**config.mk**
```make
export PLATFORM = asap7
export DESIGN_NAME = ps2_keyboard_receiver_flat
export DESIGN_NICKNAME = d
export VERILOG_FILES = /design/src/rtl/ps2_keyboard_receiver_pkg.sv /design/src/rtl/ps2_keyboard_receiver_if.sv /design/src/rtl/ps2_scancode_to_hack.sv /design/src/rtl/ps2_keyboard_receiver.sv /design/src/flat_wrapper.sv
export SDC_FILE = /design/constraint.sdc
export NUM_CORES = 1
export LEC_CHECK = 0
export BUFFER_PORTS_ARGS = -buffer_cell BUFx2_ASAP7_75t_R
export CELL_PAD_IN_SITES_DETAIL_PLACEMENT = 0
export CELL_PAD_IN_SITES_GLOBAL_PLACEMENT = 1
export CORE_MARGIN = 1.2
export CORE_UTILIZATION = 55
export CORNER = TC
export CTS_CLUSTER_DIAMETER = 50
export DETAILED_ROUTE_END_ITERATION = 7
export PLACE_DENSITY = 0.95
export SETUP_SLACK_MARGIN = 20.0
export SYNTH_ARGS = -nofsm -noshare
export SYNTH_HDL_FRONTEND = slang
export SYNTH_SLANG_ARGS = --single-unit
```
**constraint.sdc**
```tcl
# times in ps, capacitances in fF
create_clock -name clk -period 1050 [get_ports clk]
set_input_delay 157.5 -clock clk [delete_from_list [all_inputs] [get_ports clk]]
set_output_delay 157.5 -clock clk [all_outputs]
set_load 0.5 [all_outputs]
```
**src/rtl/ps2_keyboard_receiver_pkg.sv**
```systemverilog
// PS/2 keyboard receiver shared constants and types.
// Optional odd-parity check: HACK_PS2_PARITY_CHECK_EN.
package ps2_keyboard_receiver_pkg;

  localparam logic [7:0] HACK_KEY_NEWLINE   = 8'd128;
  localparam logic [7:0] HACK_KEY_BACKSPACE = 8'd129;
  localparam logic [7:0] HACK_KEY_LEFT      = 8'd130;
  localparam logic [7:0] HACK_KEY_UP        = 8'd131;
  localparam logic [7:0] HACK_KEY_RIGHT     = 8'd132;
  localparam logic [7:0] HACK_KEY_DOWN      = 8'd133;
  localparam logic [7:0] HACK_KEY_HOME      = 8'd134;
  localparam logic [7:0] HACK_KEY_END       = 8'd135;
  localparam logic [7:0] HACK_KEY_PGUP      = 8'd136;
  localparam logic [7:0] HACK_KEY_PGDN      = 8'd137;
  localparam logic [7:0] HACK_KEY_INSERT    = 8'd138;
  localparam logic [7:0] HACK_KEY_DELETE    = 8'd139;
  localparam logic [7:0] HACK_KEY_ESC       = 8'd140;
  localparam logic [7:0] HACK_KEY_F1        = 8'd141;
  localparam logic [7:0] HACK_KEY_F2        = 8'd142;
  localparam logic [7:0] HACK_KEY_F3        = 8'd143;
  localparam logic [7:0] HACK_KEY_F4        = 8'd144;
  localparam logic [7:0] HACK_KEY_F5        = 8'd145;
  localparam logic [7:0] HACK_KEY_F6        = 8'd146;
  localparam logic [7:0] HACK_KEY_F7        = 8'd147;
  localparam logic [7:0] HACK_KEY_F8        = 8'd148;
  localparam logic [7:0] HACK_KEY_F9        = 8'd149;
  localparam logic [7:0] HACK_KEY_F10       = 8'd150;
  localparam logic [7:0] HACK_KEY_F11       = 8'd151;
  localparam logic [7:0] HACK_KEY_F12       = 8'd152;

  localparam logic [7:0] PS2_PREFIX_EXT   = 8'hE0;
  localparam logic [7:0] PS2_PREFIX_BREAK = 8'hF0;
  localparam logic [7:0] PS2_SHIFT_L      = 8'h12;
  localparam logic [7:0] PS2_SHIFT_R      = 8'h59;

  typedef enum logic [1:0] {
    ST_IDLE,
    ST_DATA,
    ST_PARITY,
    ST_STOP
  } ps2_state_t;

  typedef struct packed {
    logic       ext;
    logic [7:0] code;
  } key_ev_t;

  function automatic logic is_shift_key(key_ev_t ev);
    return !ev.ext &&
      (ev.code == PS2_SHIFT_L || ev.code == PS2_SHIFT_R);
  endfunction

endpackage

```
**src/rtl/ps2_keyboard_receiver_if.sv**
```systemverilog
// PS/2 receiver pin and result bundle.
// master = receiver side, slave = keyboard/consumer side.
interface ps2_keyboard_receiver_if #(
  parameter int KEYCODE_WIDTH = 8
);
  logic                     ps2_clk;
  logic                     ps2_data;
  logic [KEYCODE_WIDTH-1:0] keycode;
  logic                     frame_error;
  logic                     scancode_valid;
  logic [7:0]               scancode;

  modport master (
    input  ps2_clk,
    input  ps2_data,
    output keycode,
    output frame_error,
    output scancode_valid,
    output scancode
  );

  modport slave (
    output ps2_clk,
    output ps2_data,
    input  keycode,
    input  frame_error,
    input  scancode_valid,
    input  scancode
  );
endinterface

```
**src/rtl/ps2_scancode_to_hack.sv**
```systemverilog
// Combinational PS/2 set-2 {ext, shift, scancode} to Hack code table.
// Unmapped keys return 0; keypad keys ignore shift.
module ps2_scancode_to_hack
  import ps2_keyboard_receiver_pkg::*;
(
  input  logic       ext,
  input  logic       shift,
  input  logic [7:0] scancode,
  output logic [7:0] hack
);

  // {unshifted, shifted}
  logic [15:0] pair;

  always_comb begin
    pair = '0;
    if (ext) begin
      case (scancode)
        8'h6B:   pair = {2{HACK_KEY_LEFT}};
        8'h75:   pair = {2{HACK_KEY_UP}};
        8'h74:   pair = {2{HACK_KEY_RIGHT}};
        8'h72:   pair = {2{HACK_KEY_DOWN}};
        8'h6C:   pair = {2{HACK_KEY_HOME}};
        8'h69:   pair = {2{HACK_KEY_END}};
        8'h7D:   pair = {2{HACK_KEY_PGUP}};
        8'h7A:   pair = {2{HACK_KEY_PGDN}};
        8'h70:   pair = {2{HACK_KEY_INSERT}};
        8'h71:   pair = {2{HACK_KEY_DELETE}};
        8'h5A:   pair = {2{HACK_KEY_NEWLINE}};
        8'h4A:   pair = {2{8'h2F}};
        default: pair = '0;
      endcase
    end else begin
      case (scancode)
        8'h1C: pair = {8'h61, 8'h41};
        8'h32: pair = {8'h62, 8'h42};
        8'h21: pair = {8'h63, 8'h43};
        8'h23: pair = {8'h64, 8'h44};
        8'h24: pair = {8'h65, 8'h45};
        8'h2B: pair = {8'h66, 8'h46};
        8'h34: pair = {8'h67, 8'h47};
        8'h33: pair = {8'h68, 8'h48};
        8'h43: pair = {8'h69, 8'h49};
        8'h3B: pair = {8'h6A, 8'h4A};
        8'h42: pair = {8'h6B, 8'h4B};
        8'h4B: pair = {8'h6C, 8'h4C};
        8'h3A: pair = {8'h6D, 8'h4D};
        8'h31: pair = {8'h6E, 8'h4E};
        8'h44: pair = {8'h6F, 8'h4F};
        8'h4D: pair = {8'h70, 8'h50};
        8'h15: pair = {8'h71, 8'h51};
        8'h2D: pair = {8'h72, 8'h52};
        8'h1B: pair = {8'h73, 8'h53};
        8'h2C: pair = {8'h74, 8'h54};
        8'h3C: pair = {8'h75, 8'h55};
        8'h2A: pair = {8'h76, 8'h56};
        8'h1D: pair = {8'h77, 8'h57};
        8'h22: pair = {8'h78, 8'h58};
        8'h35: pair = {8'h79, 8'h59};
        8'h1A: pair = {8'h7A, 8'h5A};
        8'h45: pair = {8'h30, 8'h29};
        8'h16: pair = {8'h31, 8'h21};
        8'h1E: pair = {8'h32, 8'h40};
        8'h26: pair = {8'h33, 8'h23};
        8'h25: pair = {8'h34, 8'h24};
        8'h2E: pair = {8'h35, 8'h25};
        8'h36: pair = {8'h36, 8'h5E};
        8'h3D: pair = {8'h37, 8'h26};
        8'h3E: pair = {8'h38, 8'h2A};
        8'h46: pair = {8'h39, 8'h28};
        8'h0E: pair = {8'h60, 8'h7E};
        8'h4E: pair = {8'h2D, 8'h5F};
        8'h55: pair = {8'h3D, 8'h2B};
        8'h5D: pair = {8'h5C, 8'h7C};
        8'h54: pair = {8'h5B, 8'h7B};
        8'h5B: pair = {8'h5D, 8'h7D};
        8'h4C: pair = {8'h3B, 8'h3A};
        8'h52: pair = {8'h27, 8'h22};
        8'h41: pair = {8'h2C, 8'h3C};
        8'h49: pair = {8'h2E, 8'h3E};
        8'h4A: pair = {8'h2F, 8'h3F};
        8'h29: pair = {2{8'h20}};
        8'h70: pair = {2{8'h30}};
        8'h69: pair = {2{8'h31}};
        8'h72: pair = {2{8'h32}};
        8'h7A: pair = {2{8'h33}};
        8'h6B: pair = {2{8'h34}};
        8'h73: pair = {2{8'h35}};
        8'h74: pair = {2{8'h36}};
        8'h6C: pair = {2{8'h37}};
        8'h75: pair = {2{8'h38}};
        8'h7D: pair = {2{8'h39}};
        8'h71: pair = {2{8'h2E}};
        8'h7C: pair = {2{8'h2A}};
        8'h7B: pair = {2{8'h2D}};
        8'h79: pair = {2{8'h2B}};
        8'h5A: pair = {2{HACK_KEY_NEWLINE}};
        8'h66: pair = {2{HACK_KEY_BACKSPACE}};
        8'h76: pair = {2{HACK_KEY_ESC}};
        8'h05: pair = {2{HACK_KEY_F1}};
        8'h06: pair = {2{HACK_KEY_F2}};
        8'h04: pair = {2{HACK_KEY_F3}};
        8'h0C: pair = {2{HACK_KEY_F4}};
        8'h03: pair = {2{HACK_KEY_F5}};
        8'h0B: pair = {2{HACK_KEY_F6}};
        8'h83: pair = {2{HACK_KEY_F7}};
        8'h0A: pair = {2{HACK_KEY_F8}};
        8'h01: pair = {2{HACK_KEY_F9}};
        8'h09: pair = {2{HACK_KEY_F10}};
        8'h78: pair = {2{HACK_KEY_F11}};
        8'h07: pair = {2{HACK_KEY_F12}};
        default: pair = '0;
      endcase
    end
    hack = shift ? pair[7:0] : pair[15:8];
  end

endmodule

```
**src/rtl/ps2_keyboard_receiver.sv**
```systemverilog
// PS/2 set-2 keyboard receiver producing the Hack KBD keycode.
// Define HACK_PS2_PARITY_CHECK_EN to reject frames with bad odd parity.
module ps2_keyboard_receiver
  import ps2_keyboard_receiver_pkg::*;
#(
  parameter int FILTER_CLKS   = 8,
  parameter int TIMEOUT_CLKS  = 25000,
  parameter int KEYCODE_WIDTH = 8
) (
  input  logic                     clk,
  input  logic                     reset,
  ps2_keyboard_receiver_if.master  bus
);

  localparam int FW =
    (FILTER_CLKS > 1) ? $clog2(FILTER_CLKS) : 1;
  localparam int TW =
    (TIMEOUT_CLKS > 1) ? $clog2(TIMEOUT_CLKS) : 1;

  // bit 0 = ps2_clk, bit 1 = ps2_data
  logic [1:0]    s1, s2, filt, filt_q;
  logic [FW-1:0] fcnt [2];
  logic          fall, din;

  always_ff @(posedge clk or negedge reset) begin
    if (!reset) begin
      s1     <= '1;
      s2     <= '1;
      filt   <= '1;
      filt_q <= '1;
      for (int i = 0; i < 2; i++) fcnt[i] <= '0;
    end else begin
      s1     <= {bus.ps2_data, bus.ps2_clk};
      s2     <= s1;
      filt_q <= filt;
      for (int i = 0; i < 2; i++) begin
        if (s2[i] == filt[i]) begin
          fcnt[i] <= '0;
        end else if (fcnt[i] == FW'(FILTER_CLKS - 1)) begin
          filt[i] <= s2[i];
          fcnt[i] <= '0;
        end else begin
          fcnt[i] <= fcnt[i] + 1'b1;
        end
      end
    end
  end

  assign fall = filt_q[0] & ~filt[0];
  assign din  = filt[1];

  ps2_state_t    state;
  logic [2:0]    bit_cnt;
  logic [7:0]    shreg;
  logic [TW-1:0] tmo;
  logic          ferr_q, sv_q;
  logic [7:0]    sc_q;
  logic          good;

`ifdef HACK_PS2_PARITY_CHECK_EN
  logic par_q;
  assign good = ^{shreg, par_q};
`else
  assign good = 1'b1;
`endif

  always_ff @(posedge clk or negedge reset) begin
    if (!reset) begin
      state   <= ST_IDLE;
      bit_cnt <= '0;
      shreg   <= '0;
      tmo     <= '0;
      ferr_q  <= 1'b0;
      sv_q    <= 1'b0;
      sc_q    <= '0;
`ifdef HACK_PS2_PARITY_CHECK_EN
      par_q   <= 1'b0;
`endif
    end else begin
      ferr_q <= 1'b0;
      sv_q   <= 1'b0;
      if (fall) begin
        tmo <= '0;
        unique case (state)
          ST_IDLE: begin
            if (!din) begin
              state   <= ST_DATA;
              bit_cnt <= '0;
            end else begin
              ferr_q <= 1'b1;
            end
          end
          ST_DATA: begin
            shreg   <= {din, shreg[7:1]};
            bit_cnt <= bit_cnt + 3'd1;
            if (bit_cnt == 3'd7) state <= ST_PARITY;
          end
          ST_PARITY: begin
`ifdef HACK_PS2_PARITY_CHECK_EN
            par_q <= din;
`endif
            state <= ST_STOP;
          end
          ST_STOP: begin
            state <= ST_IDLE;
            if (din && good) begin
              sv_q <= 1'b1;
              sc_q <= shreg;
            end else begin
              ferr_q <= 1'b1;
            end
          end
          default: state <= ST_IDLE;
        endcase
      end else if (state != ST_IDLE) begin
        // a stalled keyboard must not wedge the frame FSM
        if (tmo == TW'(TIMEOUT_CLKS - 1)) begin
          ferr_q <= 1'b1;
          state  <= ST_IDLE;
          tmo    <= '0;
        end else begin
          tmo <= tmo + 1'b1;
        end
      end
    end
  end

  logic                     ext_q, brk_q;
  logic [1:0]               shift_q;
  key_ev_t                  held_q, ev;
  logic [KEYCODE_WIDTH-1:0] kc_q;
  logic [7:0]               xlat;
  logic                     is_ext, is_brk, is_shift;

  ps2_scancode_to_hack u_xlat (
    .ext      (ext_q),
    .shift    (|shift_q),
    .scancode (sc_q),
    .hack     (xlat)
  );

  assign ev       = '{ext: ext_q, code: sc_q};
  assign is_ext   = sc_q == PS2_PREFIX_EXT;
  assign is_brk   = sc_q == PS2_PREFIX_BREAK;
  assign is_shift = is_shift_key(ev);

  always_ff @(posedge clk or negedge reset) begin
    if (!reset) begin
      ext_q   <= 1'b0;
      brk_q   <= 1'b0;
      shift_q <= '0;
      held_q  <= '0;
      kc_q    <= '0;
    end else if (sv_q) begin
      unique case (1'b1)
        is_ext: ext_q <= 1'b1;
        is_brk: brk_q <= 1'b1;
        is_shift: begin
          ext_q <= 1'b0;
          brk_q <= 1'b0;
          shift_q[sc_q == PS2_SHIFT_R] <= !brk_q;
        end
        default: begin
          ext_q <= 1'b0;
          brk_q <= 1'b0;
          if (!brk_q) begin
            if (xlat != 8'd0) begin
              kc_q   <= KEYCODE_WIDTH'(xlat);
              held_q <= ev;
            end
          end else if (held_q == ev) begin
            kc_q   <= '0;
            held_q <= '0;
          end
        end
      endcase
    end
  end

  assign bus.keycode        = kc_q;
  assign bus.frame_error    = ferr_q;
  assign bus.scancode_valid = sv_q;
  assign bus.scancode       = sc_q;

endmodule

```
**src/flat_wrapper.sv**
```systemverilog
// flat-port wrapper written by rule: the top's interface ports become plain ports
module ps2_keyboard_receiver_flat import ps2_keyboard_receiver_pkg::*;
#(
  parameter int FILTER_CLKS   = 8,
  parameter int TIMEOUT_CLKS  = 25000,
  parameter int KEYCODE_WIDTH = 8
)
  (clk, reset, bus_ps2_clk, bus_ps2_data, bus_keycode, bus_frame_error, bus_scancode_valid, bus_scancode);
  ps2_keyboard_receiver_if #(.KEYCODE_WIDTH(KEYCODE_WIDTH)) bus_i ();
  input  logic clk;
  input  logic reset;
  input wire logic [$bits(bus_i.ps2_clk)-1:0] bus_ps2_clk;
  input wire logic [$bits(bus_i.ps2_data)-1:0] bus_ps2_data;
  output wire logic [$bits(bus_i.keycode)-1:0] bus_keycode;
  output wire logic [$bits(bus_i.frame_error)-1:0] bus_frame_error;
  output wire logic [$bits(bus_i.scancode_valid)-1:0] bus_scancode_valid;
  output wire logic [$bits(bus_i.scancode)-1:0] bus_scancode;
  assign bus_i.ps2_clk = bus_ps2_clk;
  assign bus_i.ps2_data = bus_ps2_data;
  assign bus_keycode = bus_i.keycode;
  assign bus_frame_error = bus_i.frame_error;
  assign bus_scancode_valid = bus_i.scancode_valid;
  assign bus_scancode = bus_i.scancode;
  ps2_keyboard_receiver #(.FILTER_CLKS(FILTER_CLKS), .TIMEOUT_CLKS(TIMEOUT_CLKS), .KEYCODE_WIDTH(KEYCODE_WIDTH)) u_core (.clk(clk), .reset(reset), .bus(bus_i));
endmodule
```
# After elaboration in Yosys (flattened, before gate mapping)

Memory sizes are Yosys's and may differ from the RTL's.
Index checks and enable logic that the tools add are counted.

Flip-flop bits (word level): 72
Bits in latches: 0
Word-level logic and storage cells: 125
RAM bits: 0
Memories: 1
ROM bits: 4096

Reduce and logical (&&, ||, !) cells: 24
Muxes and demuxes: 37
Bitwise gates (word level): 7
Shifts and indexed selects: 0
Add/subtract/negate cells: 4
Multiply operators: 0
Div/mod/pow operators: 0
Eq/ne operators: 30
Order comparisons: 2

Memory list:

| memory          | words | width | rd ports | clocked after Yosys merged registers in | wr ports | RTL line                   | text |
|---|---|---|---|---|---|---|---|
| (no name shown) | 256   | 16    | 1        | 0                                       | 0        | ps2_scancode_to_hack.sv:34 | `case (scancode)` |

Operators with widths:

| operator              | count |
|---|---|
| $pmux 16 s12          | 1 |
| $eq 8x7->1 const B    | 13 |
| $mux 15               | 3 |
| $mux 8                | 4 |
| $mux 9                | 3 |
| $eq 8x8->1 const B    | 2 |
| $mux 16               | 1 |
| $add 15x1->15 const B | 1 |
| $eq 15x15->1 const B  | 1 |
| $mux 3                | 5 |
| $reduce_and 2->1      | 6 |
| $mux 2                | 5 |
| $reduce_bool 2->1     | 5 |
| $add 3x1->3 const B   | 3 |
| $eq 3x3->1 const B    | 3 |
| $eq 9x9->1            | 1 |
| $eq 8x5->1 const B    | 1 |
| $mux 1                | 8 |
| $pmux 2 s4            | 1 |
| $reduce_and 4->1      | 2 |
| $reduce_bool 8->1     | 1 |
| $ne 3x3->1 const B    | 2 |
| $not 1->1             | 6 |
| $pmux 1 s2            | 3 |
| other kinds (17)      | 23 |

# Logic depth before layout (Yosys ltp)

Gate-level depths: netlist of the first run.

Depth in word-level cells: 7
Gate-level depth with buffers: 11

# Hierarchy

Synthesis of the first run repeated with hierarchy kept, for this count alone.

Cells, all modules: 675
Area, all modules: 87.684 µm²

Modules (own cells, without submodules):

| module                | area an instance (µm²) | cells each | times used |
|---|---|---|---|
| ps2_keyboard_receiver | 52.386                 | 326        | 1 |
| ps2_scancode_to_hack  | 35.298                 | 349        | 1 |

# Worst setup path before layout of the first run

Ideal clock, no wire load.

Path type: register to register
Start point: register u_core.sc_q[3] (netlist: u_core.bus.scancode[3])
End point: register u_core.held_q[0] in the netlist's numbering
Stages on the path, launching flop included: 9
Required time: 1028.3 ps
Period minus slack after synthesis: 379.1 ps
Arrival: 357.4 ps
Setup slack: 670.9 ps
Cells stage by stage: DFFASRHQNx1 > BUFx3 > OR4x1 > OA211x2 > OR4x1 > AO22x1 > OA211x2 > NAND3x1 > AO32x1

Cells in the longest elaborated chain, start to end: 7

Ends and longest elaborated chain:

| what                                                                   | RTL line                     | text |
|---|---|---|
| start, declared                                                        | ps2_keyboard_receiver.sv:57  | `logic [7:0] sc_q;` |
| start signal, assigned                                                 | ps2_keyboard_receiver.sv:108 | `sc_q <= shreg;` |
| parallel branches: the longest is 6 deep, another holds $mem_v2 256x16 | --                           |  |
| $reduce_and 4->1 (no line) (*)                                         | --                           |  |
| end signal, assigned                                                   | ps2_keyboard_receiver.sv:169 | `held_q <= ev;` |
| end, declared                                                          | ps2_keyboard_receiver.sv:130 | `key_ev_t held_q, ev;` |

Mark *: on every way between the ends.
A chain may end at the register's enable or synchronous reset.

# Final worst setup path of the first run

Start point: register u_core.sc_q[1] (netlist: u_core.bus.scancode[1])
End point: register u_core.held_q[3] in the netlist's numbering

The elaborated chain is that of the path after synthesis.

==> flow_metrics.tcl, run 1 <==
set metrics [dict create \
    status "finished clean" \
    period_minus_slack_ps 564 \
    fmax_mhz 1770 \
    track_usage_pct 10.3 \
    fin_crit_sh_pct 53.7 \
    top_layer "M5" \
    final_util_pct 60.3 \
    vias 6947 \
    gp_congestion 0.601 \
    start_util_pct 57.0 \
    p_per_area_nw_per_um2 2460 \
    vdd_drop_max_v 0.00101 \
    p_clk_share_pct 24.0 \
    rsz0062_at_grt "false" \
    async_flop_share_pct 100 \
    n_fill_cell 795 \
    worst_slew_pin_slew_ps 211 \
    area_delta_synth_final_pct 5.76 \
    endpoint_kind "flip-flop" \
    clockBufferDepth 2 \
    cts_buffers 9 \
    diodes 0 \
    wl_mm 1.92 \
    p_sw_share_pct 38.3 \
    grt_overflow 0 \
    m3_wirelength_um 962 \
    drt-vias-per-instance 8.48 \
    setup_viol 0 \
    cp_slowest_cell "BUFx3" \
    place_ws_ps 502 \
    cts.htree.levels 3 \
    worstHoldPathType "reg -> reg" \
    ios 22 \
    multi_input_area_um2 52.0 \
    drt-initial-drc-count 255 \
    slew_viol_final 0 \
    worstPathArrival_ps 610 \
    clkTransAtPathRegs_ps 24 \
    ys_types 42 \
    wire_per_inst_um 2.35 \
    crit_required_ps 1096 \
    fin_tns_setup_ps 0 \
    intPower_uw 138 \
    route.detailed.drc 0 \
    p_switching_uw 85.5 \
    cts-resized-gates 0 \
    synth_top_area_share_pct 31.7 \
    die-width_um 14.9 \
    place_inst 804 \
    synth_common_cells "72 x DFFASRHQNx1, 54 x AO21x1, 53 x OA21x2" \
    instances_no_fill 819 \
    yosysSeqAreaShare_pct 31.7 \
    hold_violations 0 \
    timing.final.ws_setup_ps 486 \
    clockRootBuffer "BUFx4" \
    numPortBuffers 21 \
    crit_path_max_fanout 59 \
    post-dp-hpwl_mm 1.31 \
    nets 729 \
    cts_tree "done" \
    ff_latch_area_um2 27.3 \
    slew-limit-headroom_pct 34.0 \
    power.static_leakage_uw 0.0799 \
    syn_inst 672 \
    postCtsSetupRepairBufs 0 \
    clock_skew_ps 4.23 \
    cp-start-kind "flip-flop" \
    path_cells "BUFx3, INVx1, BUFx3, AO21x1, OA211x2, OR4x1, AO22x1, OA211x2, NAND3x1, AO32x1" \
    floorplan.rows 45 \
    yosys-top-cells-area "DFFASRHQNx1 32%, OA21x2 6.3%, AO21x1 5.5%, NAND2x1 4.8%, AND2x2 4.6%" \
    grt_max_degree 60 \
    syn_area_um2 86.1 \
    ctsHoldBuffers 0 \
    grt_pass1_wl_mm 3.04 \
    route.m4.wl_um 280 \
    syn_avg_cell_area_um2 0.128 \
    die_h_um 14.9 \
    drt_first_pass_iters 4 \
    synth_most_common_cell "DFFASRHQNx1" \
    core_region_area_um2 151 \
    wl_m2_um 646 \
    drtAntennaViolNets 0 \
    p_comb_share_pct 33.2 \
    ys_warn_count 1 \
    clock_latency_ps 65 \
    cts.sink_count 72 \
    cap_violations 0 \
    seq_power_share_pct 42.8 \
    ys_ff_latch 72 \
    grt_pass1_vias 5961 \
    die_area_um2 222 \
    synth_top_area_cell "DFFASRHQNx1" \
    drive_gt1_share_pct 28.4 \
    path_class "reg -> reg" \
    max_stage_delay_ps 79 \
    synth_ff_type "DFFASRHQNx1" \
]
final cells by class:
| class | count | area share (%) |
|---|---|---|
| Tap cell | 90 | 2.88 |
| Multi-Input combinational cell | 495 | 57.2 |
| Inverter | 47 | 2.34 |
| Tie cell | 72 | 3.46 |
| Sequential cell | 72 | 30.0 |
| Clock buffer | 11 | 1.43 |
| Clock inverter | 4 | 0.368 |
| Timing Repair Buffer | 28 | 2.36 |
metrics by stage:
step	hold slack [ps]	cell area, um2	total power [uW]
floorplan	46.6	89.2	162
global placement	47.4	89.4	169
detailed placement	47.6	89.4	171
CTS	46.7	91.0	224
global route	47.8	91.0	232
finish	46.6	91.0	224
per-layer routing:
layer | vias to the layer above | global-route usage, %
M1 | 2481 | -
M2 | 3784 | 24.9
M3 | 630 | 20.6
M4 | 52 | 2.25
M5 | 0 | 2.06
M6 | 0 | 0
M7 | - | 0
flip-flops by register name, indices dropped and copies added, names as in the netlist, 3 cells and up:
register	cells
u_core.bit_cnt	3
u_core.bus.keycode	8
u_core.bus.scancode	8
u_core.fcnt	6
u_core.held_q	9
u_core.shreg	8
u_core.tmo	15
cells by family after synthesis:
| group | Yosys count | share of synthesized area [%] |
|---|---|---|
| AO/OA/AOI/OAI | 228 | 30.2 |
| other | 1 | 0.0508 |
| XOR/XNOR | 22 | 4.10 |
| AND/OR/NAND/NOR | 244 | 26.0 |
| flip-flops | 72 | 31.7 |
| adder cells (fa/ha/maj) | 1 | 0.152 |
| buffers and inverters | 104 | 7.76 |
critical path: cells and delay by family, from the launching register on:
kind                   cells  cell delay (ps)
and+or+nand+nor            2               81
buffers and inverters      3              213
DFF                        1               58
AOI/OAI and AO/OA          5              175
cells in the final DEF, fill, tap and decap left out, types with 3 or more instances in the layout:
cell type,Yosys,layout
INVx3,1,3
AOI211x1,7,7
OA211x2,20,20
OR2x2,9,9
AND3x1,37,37
NAND2x1,47,47
AND5x1,6,6
OR5x1,4,4
DFFASRHQNx1,72,72
AND4x1,22,22
NOR2x1,22,22
INVx2,3,3
BUFx3,7,7
AO22x1,7,7
BUFx4,0,9
AOI21x1,18,18
BUFx2,46,21
AO21x1,54,54
XNOR2x2,14,14
AO221x1,11,11
OR4x1,17,17
AND2x2,45,45
OR3x1,32,32
INVx1,43,43
AO32x1,23,23
OA21x2,53,53
XOR2x2,8,8
TIEHIx1,1,72
OAI21x1,20,20
power by group through the flow:
stage	clock [uW]	sequential, uW	combinational, uW
6_report	53.6	95.7	74.3
5_1_grt	56.9	97.0	78.0
4_1_cts	54.1	95.6	74.0
3_5_place_dp	0	97.5	73.8
3_3_place_gp	0	96.8	72.3
2_1_floorplan	0	93.8	68.2
final timing paths:
| check | startpoint | to | slack (ps) | depth (start not counted) |
|---|---|---|---|---|
| setup / recovery | u_core.bus.scancode[1] | u_core.held_q[3] | 486 | 10 |
| hold / removal | u_core.s1[0] | u_core.s2[0] | 47 | 1 |
| setup reg to reg | u_core.bus.scancode[1] | u_core.held_q[3] | 486 | 10 |
| hold reg to reg | u_core.s1[0] | u_core.s2[0] | 47 | 1 |
| max in group asynchronous | reset | u_core.bus.scancode[7] | 808 | 2 |
| min in group asynchronous | reset | u_core.tmo[8] | 121 | 1 |
Note: power is estimated with default switching activity, not from simulation.
==> run 2, diff against run 1 <==
--- a/config.mk
+++ b/config.mk
@@ -5,15 +5,16 @@
 export SDC_FILE = /design/constraint.sdc
 export NUM_CORES = 1
 export LEC_CHECK = 0
+export ABC_AREA = 1
 export BUFFER_PORTS_ARGS = -buffer_cell BUFx2_ASAP7_75t_R
 export CELL_PAD_IN_SITES_DETAIL_PLACEMENT = 0
 export CELL_PAD_IN_SITES_GLOBAL_PLACEMENT = 1
 export CORE_MARGIN = 1.2
-export CORE_UTILIZATION = 55
+export CORE_UTILIZATION = 50
 export CORNER = TC
 export CTS_CLUSTER_DIAMETER = 50
 export DETAILED_ROUTE_END_ITERATION = 7
-export PLACE_DENSITY = 0.95
+export PLACE_DENSITY = 0.88
 export SETUP_SLACK_MARGIN = 20.0
 export SYNTH_ARGS = -nofsm -noshare
 export SYNTH_HDL_FRONTEND = slang
==> constraint.sdc (replaced) <==
# times in ps, capacitances in fF
create_clock -name clk -period 540 [get_ports clk]
set_input_delay 81 -clock clk [delete_from_list [all_inputs] [get_ports clk]]
set_output_delay 81 -clock clk [all_outputs]
set_load 0.5 [all_outputs]
==> flow_metrics.tcl, run 2 <==
set metrics [dict create \
    status "finished clean" \
    synth_most_common_cell "NAND2x1" \
    startpoint "u_core.bus.scancode[3]" \
    grt_max_degree 57 \
    syn_inst 739 \
    ys_ff_latch 72 \
    clkTransAtPathRegs_ps 29 \
    core_region_area_um2 177 \
    critPathMostFrequentCell "NAND2x1" \
    wl_m2_um 667 \
    fin_tns_setup_ps 0 \
    endpoint_kind "flip-flop" \
    cts.htree.levels 3 \
    path_cells "BUFx3, NAND2x1, NOR2x1, OAI21x1, AOI21x1, OAI21x1, NAND2x1, NOR2x1, AOI21x1, INVx1, AOI21x1, NAND2x1, NAND2x1" \
    area_delta_synth_final_pct 7.58 \
    cp-start-kind "flip-flop" \
    rsz0062_at_grt "false" \
    grt_overflow 0 \
    setup_viol 0 \
    rr_worst_depth 13 \
    ys_types 43 \
    r2r-end "u_core.held_q[2]" \
    path_class "reg -> reg" \
    cts.sink_count 72 \
    numPortBuffers 21 \
    worst_slew_pin_slew_ps 289 \
    die_area_um2 252 \
    r2r_start "u_core.bus.scancode[3]" \
    drt-vias-per-instance 7.27 \
    cp_slowest_cell "DFFASRHQNx1" \
    route.detailed.drc 0 \
    yosys-top-cells-area "DFFASRHQNx1 30%, NAND2x1 9.5%, NOR2x1 8.6%, OAI21x1 7.6%, AOI21x1 7.2%" \
    drt-initial-drc-count 187 \
    clock_skew_ps 5.16 \
    crit_required_ps 588 \
    die_h_um 15.9 \
    wl_mm 1.94 \
    cap_violations 0 \
    vdd_drop_max_v 0.00194 \
    async_flop_share_pct 100 \
    postCtsSetupRepairBufs 0 \
    worstHoldPathType "in -> reg" \
    post-dp-hpwl_mm 1.48 \
    period_minus_slack_ps 492 \
    gp_congestion 0.630 \
    mostFrequentLayoutCell "NAND2x1" \
    cts_tree "done" \
    min_path_cells 1 \
    final_util_pct 55.1 \
    clock_latency_ps 67 \
    syn_avg_cell_area_um2 0.123 \
    diodes 0 \
    drtAntennaViolNets 0 \
    hp-start "bus_ps2_data" \
    wire_per_inst_um 2.10 \
    cts_buffers 9 \
    crit_buf_inv 2 \
    min_to "u_core.s1[1]" \
    p_per_area_nw_per_um2 3890 \
    timing.final.ws_setup_ps 47.6 \
    final_cell_mix "99 x NAND2x1, 89 x INVx1, 89 x NOR2x1, 72 x DFFASRHQNx1, 72 x TIEHIx1" \
    syn_area_um2 90.8 \
    ctsHoldBuffers 0 \
    grt_pass1_vias 6058 \
    regMostFlops "u_core.tmo" \
    reg2reg_slack_ps 48 \
    nets 825 \
    floorplan.rows 49 \
    synth_ff_type "DFFASRHQNx1" \
    clockBufferDepth 2 \
    cts-resized-gates 0 \
    reg_top3 "u_core.tmo x15, u_core.held_q x9" \
    synth_common_cells "99 x NAND2x1, 89 x INVx1, 89 x NOR2x1" \
    crit_path_max_fanout 34 \
    drt_first_pass_iters 4 \
    clockRootBuffer "BUFx4" \
    largest_reg_flops 15 \
    place_ws_ps 58.4 \
    slew-limit-headroom_pct 9.79 \
    grt_pass1_wl_mm 3.09 \
    hold_violations 0 \
    fmax_mhz 2030 \
    ys_warn_count 1 \
    crit_family "simple AND/OR/NAND/NOR gates" \
    fin_crit_sh_pct 91.2 \
    vias 6719 \
    slew_viol_final 0 \
    die-width_um 15.9 \
    drive_gt1_share_pct 16.5 \
    track_usage_pct 9.64 \
    route.m4.wl_um 210 \
    synth_top_area_cell "DFFASRHQNx1" \
    p_total_uw 380 \
    ios 22 \
    worstPathArrival_ps 540 \
    m3_wirelength_mm 1.02 \
    start_util_pct 51.2 \
    yosysSeqAreaShare_pct 30.1 \
    n_fill_cell 953 \
    power.static_leakage_uw 0.0855 \
    top_layer "M5" \
    synth_top_area_share_pct 30.1 \
    max_stage_delay_ps 84 \
]
run 2: kinds of logic (layout without fill, tap and decap cells):
| kind of cell | Yosys count | in the layout | share of synthesized area [%] |
|---|---|---|---|
| compound gates | 220 | 220 | 26.1 |
| xor+xnor | 15 | 15 | 2.65 |
| buf+inv | 134 | 150 | 10.0 |
| flops | 72 | 72 | 30.1 |
| other cells | 1 | 72 | 0.0482 |
| simple gates | 297 | 297 | 31.1 |
run 2: worst register-to-register path, stage delays in order (launching register included):
cell and delay (ps):
DFFASRHQNx1 84, BUFx3 69, NAND2x1 54, NOR2x1 31, OAI21x1 19, AOI21x1 18, OAI21x1 13, NAND2x1 17
NOR2x1 17, AOI21x1 30, INVx1 27, AOI21x1 57, NAND2x1 23, NAND2x1 16
run 2: layout make-up:
class                      instances  area, um2  area share, %
tie                               72       3.15           3.22
inverter                         101       4.81           4.93
clock buffer                       9      0.919          0.940
clock inverter                     7       1.66           1.70
multi-input combinational        532       54.3           55.6
sequential                        72       27.3           27.9
tap                               98       2.86           2.93
timing repair buffer              33       2.64           2.70
run 2: stage by stage:
| stage | hold WS (ps) | cells | instance area (um2) |
|---|---|---|---|
| after floorplan | 46.6 | 810 | 93.9 |
| after global placement | 47.5 | 908 | 95.1 |
| after detailed placement | 47.7 | 908 | 95.1 |
| after CTS | 7.62 | 924 | 97.7 |
| after global routing | 3.97 | 924 | 97.7 |
| final | 10.3 | 924 | 97.7 |
run 2: where the power goes:
group	internal (uW)	leakage [uW]	switching [uW]
registers	132	0.0106	18.3
logic	43.4	0.0727	74.6
clock network	40.5	0.00219	71.0
run 2: worst max path at each step:
| stage | end | depth (start not counted) |
|---|---|---|
| floorplan | u_core.bus.keycode[0] | 12 |
| global placement | u_core.held_q[1] | 13 |
| detailed placement | u_core.held_q[2] | 13 |
| CTS | u_core.held_q[2] | 13 |
| global route | u_core.held_q[2] | 13 |
| finish | u_core.held_q[2] | 13 |
run 2: layer usage:
layer / global-route usage (%) / up-vias
M7: 0 / -
M6: 0 / 0
M5: 2.22 / 0
M4: 2.24 / 45
M3: 20.7 / 479
M2: 21.5 / 3693
M1: - / 2502
==> run 3, diff against run 2 <==
--- a/config.mk
+++ b/config.mk
@@ -6,14 +6,13 @@
 export NUM_CORES = 1
 export LEC_CHECK = 0
 export ABC_AREA = 1
-export BUFFER_PORTS_ARGS = -buffer_cell BUFx2_ASAP7_75t_R
 export CELL_PAD_IN_SITES_DETAIL_PLACEMENT = 0
 export CELL_PAD_IN_SITES_GLOBAL_PLACEMENT = 1
-export CORE_MARGIN = 1.2
-export CORE_UTILIZATION = 50
+export CORE_UTILIZATION = 51
 export CORNER = TC
 export CTS_CLUSTER_DIAMETER = 50
 export DETAILED_ROUTE_END_ITERATION = 7
+export DONT_BUFFER_PORTS = 1
 export PLACE_DENSITY = 0.88
 export SETUP_SLACK_MARGIN = 20.0
 export SYNTH_ARGS = -nofsm -noshare
==> flow_metrics.tcl, run 3 (synthesis results as in run 2) <==
set metrics [dict create \
    endpoint "u_core.held_q[1]" \
    largest_reg_flops 15 \
    nets 806 \
    wl_mm 1.96 \
    clock_skew_ps 5.14 \
    crit_required_ps 586 \
    post-dp-hpwl_mm 1.49 \
    grt_overflow 0 \
    fin_area_um2 95.8 \
    p_per_area_nw_per_um2 4000 \
    cts.htree.levels 3 \
    hold_violations 0 \
    cts_tree "done" \
    slew-limit-headroom_pct 53.9 \
    drtAntennaViolNets 0 \
    startpoint "u_core.bus.scancode[3]" \
    intPower_uw 232 \
    start_util_pct 51.7 \
    drt-vias-per-instance 7.34 \
    hp-start "bus_ps2_data" \
    core_region_area_um2 176 \
    fmax_mhz 2090 \
    worst_slew_pin_slew_ps 148 \
    place_ws_ps 62.6 \
    multi_input_area_um2 54.3 \
    fin_tns_setup_ps 0 \
    p_sw_share_pct 39.5 \
    route.m4.wl_um 233 \
    numPortBuffers 0 \
    timing.final.ws_setup_ps 62.0 \
    route.detailed.drc 0 \
    grt_max_degree 73 \
    vias 6643 \
    cts_buffers 9 \
    p_switching_uw 152 \
    place_area_um2 93.4 \
    regMostFlops "u_core.tmo" \
    r2r-end "u_core.held_q[1]" \
    status "finished clean" \
    clockRootBuffer "BUFx4" \
    gp_congestion 0.626 \
    die-width_um 15.3 \
    rsz0062_at_grt "false" \
    rr_worst_depth 13 \
    crit_path_max_fanout 34 \
    p_comb_share_pct 30.6 \
    clockBufferDepth 2 \
    ff_latch_area_um2 27.3 \
    grt_pass1_wl_mm 3.12 \
    slew_viol_final 0 \
    die_area_um2 235 \
    clkTransAtPathRegs_ps 25 \
    worstPathArrival_ps 524 \
    seq_power_share_pct 39.2 \
    fin_crit_sh_pct 88.5 \
    m3_wirelength_mm 1.02 \
    drt-initial-drc-count 194 \
    p_clk_share_pct 30.2 \
    track_usage_pct 10.5 \
    vdd_drop_max_v 0.00186 \
    path_class "reg -> reg" \
    wire_per_inst_um 2.17 \
    mostFrequentLayoutCell "NAND2x1" \
    reg2reg_slack_ps 62 \
    drive_gt1_share_pct 14.5 \
    cts.sink_count 72 \
    period_minus_slack_ps 478 \
    wl_m2_um 657 \
    drt_first_pass_iters 4 \
    grt_pass1_vias 6128 \
    cp-start-kind "flip-flop" \
    clock_latency_ps 64 \
    area_delta_synth_final_pct 5.56 \
    n_fill_cell 930 \
    setup_viol 0 \
    worstHoldPathType "in -> reg" \
    die_h_um 15.3 \
    power.static_leakage_uw 0.0832 \
    endpoint_kind "flip-flop" \
    ios 22 \
    cap_violations 0 \
    r2r_start "u_core.bus.scancode[3]" \
    reg_top3 "u_core.tmo x15, u_core.held_q x9" \
    diodes 0 \
    final_cell_mix "99 x NAND2x1, 89 x INVx1, 89 x NOR2x1, 72 x DFFASRHQNx1, 72 x TIEHIx1" \
    floorplan.rows 49 \
]
## run 3: cell types whose count changed in the layout (fill, tap and decap cells not counted)
cell          before  now
BUFx10             0    2
BUFx6f             1    0
BUFx2             21    2
CKINVDCx8          1    0
CKINVDCx6p67       2    0
INVx6              1    0
BUFx8              0    2
INVx3              1    2
## run 3: worst min-delay path by stage
stage / slack (ps) / end / depth (start not counted)
after floorplan: 47 / u_core.s2[0] / 1
after CTS: 12 / u_core.s1[1] / 1
after detailed placement: 47 / u_core.s2[0] / 1
after global placement: 47 / u_core.s2[0] / 1
final: 14 / u_core.s1[1] / 1
after global routing: 10 / u_core.s1[1] / 1
## run 3: final cells by class
cell class | instances | share of cell area, %
timing repair buffer | 14 | 1.34
clock buffer | 12 | 1.57
tap | 98 | 2.98
inverter | 101 | 5.02
tie | 72 | 3.29
sequential | 72 | 28.5
clock inverter | 4 | 0.624
multi-input combinational | 532 | 56.7
## run 3: power groups by stage
stage	registers, uW	clock network (uW)	logic [uW]
final	150	116	117
after global routing	152	122	125
after CTS	150	117	118
after detailed placement	154	0	113
after global placement	153	0	112
after floorplan	149	0	107
## run 3: per-stage QoR
stage	hold WS (ps)	instances	utilization (%)	power, uW
after detailed placement	47.5	886	53.2	267
after global routing	9.61	905	54.5	398
final	14.1	905	54.5	383
after CTS	12.0	905	54.5	385
after floorplan	46.6	810	-	256
after global placement	46.8	886	53.2	264
## run 3: what timing repair did
item	in CTS	in global routing
hold endpoints to repair	74	0
setup buffers	0	0
hold buffers	3	0
## run 3: metal layers
| metal | GRT usage, % | part of all wire, % |
|---|---|---|
| M7 | 0 | 0 |
| M5 | 2.23 | 2.4 |
| M2 | 23.1 | 34 |
| M6 | 0 | 0 |
| M4 | 3.49 | 12 |
| M3 | 22.4 | 52 |
## run 3: critical path, cell delays in order (launching register included)
cell         delay (ps)
DFFASRHQNx1          83
BUFx3                66
NAND2x1              49
NOR2x1               27
NAND2x1              19
AOI21x1              22
NAND2x1              14
NOR2x1               17
NOR3x1               22
NAND2x2              26
NOR2x2               16
AOI21x1              56
NAND2x1              20
NAND2x1              15
